===== src/rtl/contactor_sequencer.sv =====
// Contactor sequencer: synchronises SPI-domain requests into clk and actuates one
// contactor coil at a time, confirming router feedback and enforcing a settle gap.
module contactor_sequencer #(
  parameter int N_CONTACTORS   = 21,
  parameter int TIMEOUT_CYCLES = 50000,
  parameter int SETTLE_CYCLES  = 1000,
  parameter int SYNC_STAGES    = 2
) (
  input  logic                      clk,
  input  logic                      rst_n,
  input  logic [N_CONTACTORS-1:0]   spi_requests,
  input  logic [2*N_CONTACTORS-1:0] router_feedback,
  input  logic                      clear_errors,
  input  logic                      force_open,
  output logic [N_CONTACTORS-1:0]   contactor_drive,
  output logic [N_CONTACTORS-1:0]   contactor_status,
  output logic                      feedback_timeout_error,
  output logic                      invalid_request,
  output logic [N_CONTACTORS-1:0]   fault_mask,
  output logic                      busy
);

  localparam int MAX_CNT = (TIMEOUT_CYCLES > SETTLE_CYCLES) ? TIMEOUT_CYCLES : SETTLE_CYCLES;
  localparam int TW      = $clog2(MAX_CNT + 1);
  localparam int IW      = (N_CONTACTORS > 1) ? $clog2(N_CONTACTORS) : 1;

  typedef enum logic [1:0] {IDLE, WAIT_FB, SETTLE} state_e;

  state_e                  state_q, state_d;
  logic [N_CONTACTORS-1:0] sync_q [SYNC_STAGES];
  logic [N_CONTACTORS-1:0] req_s;
  logic [N_CONTACTORS-1:0] drive_q, drive_d, status_q, status_d, fault_q, fault_d;
  logic [N_CONTACTORS-1:0] fb_closed, fb_open, open_cand, close_cand;
  logic [TW-1:0]           timer_q, timer_d;
  logic [IW-1:0]           cur_idx_q, cur_idx_d, cand_idx;
  logic                    target_q, target_d, cand_found;
  logic                    timeout_err_q, timeout_err_d, invalid_q, invalid_d;

  always_ff @(posedge clk) begin
    if (!rst_n) begin
      for (int s = 0; s < SYNC_STAGES; s++) sync_q[s] <= '0;
    end else begin
      sync_q[0] <= spi_requests;
      for (int s = 1; s < SYNC_STAGES; s++) sync_q[s] <= sync_q[s-1];
    end
  end

  assign req_s = sync_q[SYNC_STAGES-1];

  always_comb begin
    for (int i = 0; i < N_CONTACTORS; i++) begin
      fb_closed[i] = (router_feedback[2*i +: 2] == 2'b10);
      fb_open[i]   = (router_feedback[2*i +: 2] == 2'b01);
    end
  end

  // Opens beat closes; scanning downward lets the lowest index win each class.
  always_comb begin
    open_cand  = drive_q & ~req_s & ~fault_q;
    close_cand = ~drive_q & req_s & ~fault_q;
    cand_found = (|open_cand) || (|close_cand);
    cand_idx   = '0;
    for (int i = N_CONTACTORS-1; i >= 0; i--)
      if (close_cand[i]) cand_idx = IW'(i);
    if (|open_cand) begin
      for (int i = N_CONTACTORS-1; i >= 0; i--)
        if (open_cand[i]) cand_idx = IW'(i);
    end
  end

  always_comb begin
    // NOTE: every output of this block is defaulted first so no path infers a latch.
    state_d       = state_q;
    drive_d       = drive_q;
    timer_d       = timer_q;
    cur_idx_d     = cur_idx_q;
    target_d      = target_q;
    status_d      = drive_q & fb_closed;
    fault_d       = clear_errors ? '0 : fault_q;
    timeout_err_d = timeout_err_q & ~clear_errors;
    invalid_d     = (invalid_q & ~clear_errors) | (|(req_s & fault_q));

    if (force_open) begin
      drive_d = '0;
      state_d = IDLE;
      timer_d = '0;
    end else begin
      unique case (state_q)
        IDLE: begin
          if (cand_found) begin
            drive_d[cand_idx] = ~drive_q[cand_idx];
            target_d          = ~drive_q[cand_idx];
            cur_idx_d         = cand_idx;
            timer_d           = '0;
            state_d           = WAIT_FB;
          end
        end
        WAIT_FB: begin
          timer_d = timer_q + TW'(1);
          if (target_q ? fb_closed[cur_idx_q] : fb_open[cur_idx_q]) begin
            state_d = SETTLE;
            timer_d = '0;
          end else if (timer_q == TW'(TIMEOUT_CYCLES-1)) begin
            drive_d[cur_idx_q] = 1'b0;
            fault_d[cur_idx_q] = 1'b1;
            timeout_err_d      = 1'b1;
            state_d            = SETTLE;
            timer_d            = '0;
          end
        end
        SETTLE: begin
          if (timer_q == TW'(SETTLE_CYCLES-1)) begin
            state_d = IDLE;
            timer_d = '0;
          end else begin
            timer_d = timer_q + TW'(1);
          end
        end
        default: state_d = IDLE;
      endcase
    end
  end

  // NOTE: state registers use non-blocking assignment so every flop samples pre-edge values.
  always_ff @(posedge clk) begin
    if (!rst_n) begin
      state_q       <= IDLE;
      drive_q       <= '0;
      status_q      <= '0;
      fault_q       <= '0;
      timer_q       <= '0;
      cur_idx_q     <= '0;
      target_q      <= 1'b0;
      timeout_err_q <= 1'b0;
      invalid_q     <= 1'b0;
    end else begin
      state_q       <= state_d;
      drive_q       <= drive_d;
      status_q      <= status_d;
      fault_q       <= fault_d;
      timer_q       <= timer_d;
      cur_idx_q     <= cur_idx_d;
      target_q      <= target_d;
      timeout_err_q <= timeout_err_d;
      invalid_q     <= invalid_d;
    end
  end

  assign contactor_drive        = drive_q;
  assign contactor_status       = status_q;
  assign fault_mask             = fault_q;
  assign feedback_timeout_error = timeout_err_q;
  assign invalid_request        = invalid_q;
  assign busy                   = (state_q != IDLE);

endmodule

===== config.mk =====
export PLATFORM = ihp-sg13g2
export DESIGN_NAME = contactor_sequencer
export DESIGN_NICKNAME = d
export VERILOG_FILES = /design/src/rtl/contactor_sequencer.sv
export SDC_FILE = /design/constraint.sdc
export NUM_CORES = 1
export LEC_CHECK = 0
export BUFFER_PORTS_ARGS = -buffer_cell sg13g2_buf_4
export CAP_MARGIN = 40
export CORE_ASPECT_RATIO = 0.8
export CORE_UTILIZATION = 46
export CTS_CLUSTER_SIZE = 5
export DETAILED_ROUTE_END_ITERATION = 10
export PLACE_DENSITY = 0.68
export SYNTH_ARGS = -nofsm -noshare
export SYNTH_HDL_FRONTEND = slang
export SYNTH_SLANG_ARGS = --single-unit

===== constraint.sdc =====
create_clock -name clk -period 3.8 [get_ports clk]
set_input_delay 0.19 -clock clk [delete_from_list [all_inputs] [get_ports clk]]
set_output_delay 0.19 -clock clk [all_outputs]
set_load 0.05 [all_outputs]

==> out/results.md <==
| Quantity | Reported | Unit |
|:---|:---|:---|
| Synthesized instance count | 899 | - |
| Unrepaired setup endpoints after global routing | no | - |
| # IOs | 133 | - |
| Fin Clk Skew | 9.31 | ps |
| Final setup TNS | 0 | ps |
| Summed instance area of the synthesized netlist | 0.0139 | mm^2 |
| Share of layout cells above drive strength 1 | 16.0 | % |
| Post-detail-place hpwl | 27.7 | mm |
| Post-synthesis average cell area | 15.4 | um^2 |
| Cell taking the most area after synthesis | sg13g2_dfrbpq_1 | - |
| Count of inserted tapcells | 0 | - |
| Starting density of the core | 47.4 | % |
| Shortest clock period the worst path allows after layout | 2630 | ps |
| Resized Gates After CTS | 0 | - |
| Vias in the first global route | 7312 | - |
| Post-route DRC | 0 | - |
| Type of element launching the critical path | flip-flop | - |
| Number of input and output port buffers inserted | 132 | - |
| Number of clock sinks | 131 | - |
| Pins over their fanout limit | 1 | - |
| Final hold viol count | 0 | - |
| Sequential area share after synthesis | 46.3 | % |
| Inserted Clock Buffers | 49 | - |
| Dominant synthesized flop cell | sg13g2_dfrbpq_1 | - |
| GRT overflow | 0 | - |
| Worst voltage drop across the vdd grid | 4.31 | mV |
| Worst Path Required | 4040 | ps |
| DIE HEIGHT | 190 | um |
| Clock latency on the worst-skew pair | 370 | ps |
| Total inserted antenna cells | 0 | - |
| Slowest cell on crit path | sg13g2_buf_1 | - |
| Area of the core region | 0.0292 | mm^2 |
| Final Instance Count excl. Fillers | 1216 | - |
| Wirelength per Cell | 28.9 | um |
| Slowest stage delay, CP | 260 | ps |
| Initial antenna violation count | 0 | - |
| Worst Setup End Kind | flip-flop | - |
| Yosys top cell area share | 46.3 | % |
| DRT Pass-1 Iters | 4 | - |
| Wire length of the first global-routing pass | 52.6 | mm |
| Violated checks | fanout limit | - |
| Count of antenna-violating nets left after detailed routing | 0 | - |
| Yosys synthesis warning count | 1 | - |
| Slew at the pin with the worst max-slew slack | 535 | ps |
| Max Buffers Root-to-Sink | 3 | - |
| Post-place setup slack | 1310 | ps |
| TritonCTS clock tree | done | - |
| Layout overhead on the synthesized area | 32.5 | % |
| Routed wire length | 35.2 | mm |
| Max Cap Violations | 0 | - |
| Final Wtd Congestion | 0.522 | - |
| Synth cell types | 38 | - |
| Top delay family on crit path | simple AND/OR/NAND/NOR gates | - |
| Number of inserted filler cells in the final layout | 1573 | - |
| Number of design-rule violations left by the first detailed-router iteration | 418 | - |
| Setup slack after layout | 1170 | ps |
| F_max | 381 | MHz |
| Standard-cell row count | 40 | - |
| Main area contributors after synthesis | sg13g2_dfrbpq_1, sg13g2_and2_1, sg13g2_nor2_1, sg13g2_a22oi_1, sg13g2_nand2_1 | - |
| Sequence of cells on the critical path | buf_1 > nor3_1 > buf_1 > and2_1 > a22oi_1 > and4_1 > a21oi_1 > nand2b_1 > buf_1 > nor2_1 > buf_1 > and2_1 > a22oi_1 > nor2_1 | - |
| Post-CTS repair timing setup buffer count | 0 | - |
| Kind of critical path | reg2reg | - |
| Overall Global Routing Usage | 10.7 | % |
| Power Dens Cells | 238 | mW/mm^2 |
| Number of hold buffers added after CTS | 29 | - |
| Most numerous cell on the critical path | sg13g2_buf_1 | - |
| #FFs+latches synth | 131 | - |
| Setup violation total in the final timing report | 0 | - |
| Horiz. Die Dim | 229 | um |
| Pin count of the biggest net entering global routing | 17 | - |
| Top fanout value on the critical path | 8 | - |
| H-tree levels | 5 | - |
| Fin crit share | 69.2 | % |
| Min-delay worst type | in2reg | - |
| Result of the run | finished with violations | - |
| Buf/Inv on CP | 4 | - |
| Rel. slew slack | 78.7 | % |
| Max Slew Vio Count | 0 | - |
| Floorplan die area | 0.0436 | mm^2 |
| Clock-pin slew reported for the worst setup and hold paths after clock tree synthesis | 20 | ps |
| Clk root buf | sg13g2_buf_8 | - |
| Final nets | 1282 | - |
| Post-DR vias/cell | 5.91 | - |
| Placed cell count | 1135 | - |
| Vias post-DR | 7192 | - |
| Leakage power of the design | 798 | nW |
| Worst EP arrival | 2870 | ps |
-- state kept, by name (all words and copies together) (netlist names) --
signal and cells:
target_q 1, sync_q 42, invalid_request 1, cur_idx_q 5
feedback_timeout_error 1, timer_q 16, contactor_drive 21, fault_mask 21
contactor_status 21, state_q 2
-- final timing paths --
check	start	to	slack (ps)	depth (start not counted)
max reg2reg	cur_idx_q[3]	fault_mask[2]	1170	14
max	cur_idx_q[3]	fault_mask[2]	1170	14
min reg2reg	sync_q[0][4]	sync_q[0][25]	260	1
min	router_feedback[2]	contactor_status[1]	40	3
-- tightest hold or removal path: stages --
cell	delay, ps
sg13g2_buf_4	70
sg13g2_inv_1	40
sg13g2_and4_1	80
-- per-layer routing --
metal   up-vias  GRT usage (%)  wire length, um
Metal1     3696              -                -
Metal2     3218           23.5            15900
Metal4       20          0.418             1870
Metal3      258           19.3            17200
Metal5        -              0              167
-- logic make-up after synthesis --
family / Yosys count / share of synthesized area (%)
other: 1 / 0.0524
and+or+nand+nor: 439 / 28.6
DFF: 131 / 46.3
AOI/OAI and AO/OA: 189 / 14.0
xor gates and xnor gates: 14 / 1.47
muxes: 15 / 3.11
buffers and inverters: 110 / 6.41
-- layout by cell type (no fill, tap or decap), types with 6 or more instances in the layout --
| cell type | netlist | layout |
|---|---|---|
| sg13g2_buf_16 | 0 | 16 |
| sg13g2_nand2b_1 | 19 | 19 |
| sg13g2_nand3_1 | 19 | 19 |
| sg13g2_a22oi_1 | 54 | 54 |
| sg13g2_buf_8 | 3 | 33 |
| sg13g2_a21oi_1 | 47 | 47 |
| sg13g2_dfrbpq_1 | 131 | 131 |
| sg13g2_buf_4 | 11 | 132 |
| sg13g2_nor2b_1 | 61 | 61 |
| sg13g2_nand2_1 | 79 | 79 |
| sg13g2_xor2_1 | 12 | 12 |
| sg13g2_tiehi | 1 | 131 |
| sg13g2_a221oi_1 | 20 | 20 |
| sg13g2_and2_1 | 76 | 76 |
| sg13g2_nand3b_1 | 11 | 11 |
| sg13g2_buf_1 | 35 | 42 |
| sg13g2_nor2_1 | 84 | 84 |
| sg13g2_mux4_1 | 8 | 8 |
| sg13g2_nand4_1 | 13 | 13 |
| sg13g2_and4_1 | 9 | 9 |
| sg13g2_dlygate4sd3_1 | 0 | 29 |
| sg13g2_inv_1 | 40 | 43 |
| sg13g2_o21ai_1 | 61 | 61 |
| sg13g2_nor3_1 | 17 | 17 |
| sg13g2_mux2_1 | 7 | 7 |
| sg13g2_a21o_1 | 6 | 6 |
| sg13g2_or2_1 | 8 | 8 |
| sg13g2_and3_1 | 25 | 25 |
-- cell usage after synthesis, types with 3 or more instances --
master / count
sg13g2_mux2_1: 7
sg13g2_xor2_1: 12
sg13g2_nor2_2: 3
sg13g2_a21o_1: 6
sg13g2_and2_1: 76
sg13g2_nor2b_1: 61
sg13g2_nor2_1: 84
sg13g2_a22oi_1: 54
sg13g2_nand2b_1: 19
sg13g2_nor2b_2: 3
sg13g2_inv_1: 40
sg13g2_and4_1: 9
sg13g2_dfrbpq_1: 131
sg13g2_nand4_1: 13
sg13g2_and3_1: 25
sg13g2_or3_1: 3
sg13g2_a221oi_1: 20
sg13g2_or2_1: 8
sg13g2_buf_2: 19
sg13g2_buf_1: 35
sg13g2_nor4_1: 3
sg13g2_nand3b_1: 11
sg13g2_buf_4: 11
sg13g2_a21oi_1: 47
sg13g2_nor3_1: 17
sg13g2_buf_8: 3
sg13g2_nand2_1: 79
sg13g2_o21ai_1: 61
sg13g2_nand3_1: 19
sg13g2_mux4_1: 8
-- where the power goes --
| part | switching, mW | internal, mW |
|---|---|---|
| logic | 0.389 | 0.265 |
| clock network | 0.510 | 1.25 |
| registers | 0.0326 | 1.92 |
-- layout make-up --
class | instances | area [um^2] | area share [%]
Inverter | 42 | 232 | 1.26
Clock buffer | 49 | 1500 | 8.19
Tie cell | 131 | 951 | 5.18
Sequential cell | 131 | 6420 | 34.9
Clock inverter | 3 | 16.3 | 0.0889
Multi-Input combinational cell | 657 | 6550 | 35.7
Timing Repair Buffer | 203 | 2690 | 14.7
-- through the flow --
stage                     total power, mW  area (um^2)  util, %  hold slack (ps)
after floorplan                      2.43        14800        -              249
after global placement               2.59        16400     56.0              250
after detailed placement             2.59        16400     56.0              251
after CTS                            4.37        18400     62.8             15.9
after global routing                 4.51        18400     62.8             19.2
final                                4.37        18400     62.8             38.9
Note: power is estimated with default switching activity, not from simulation.
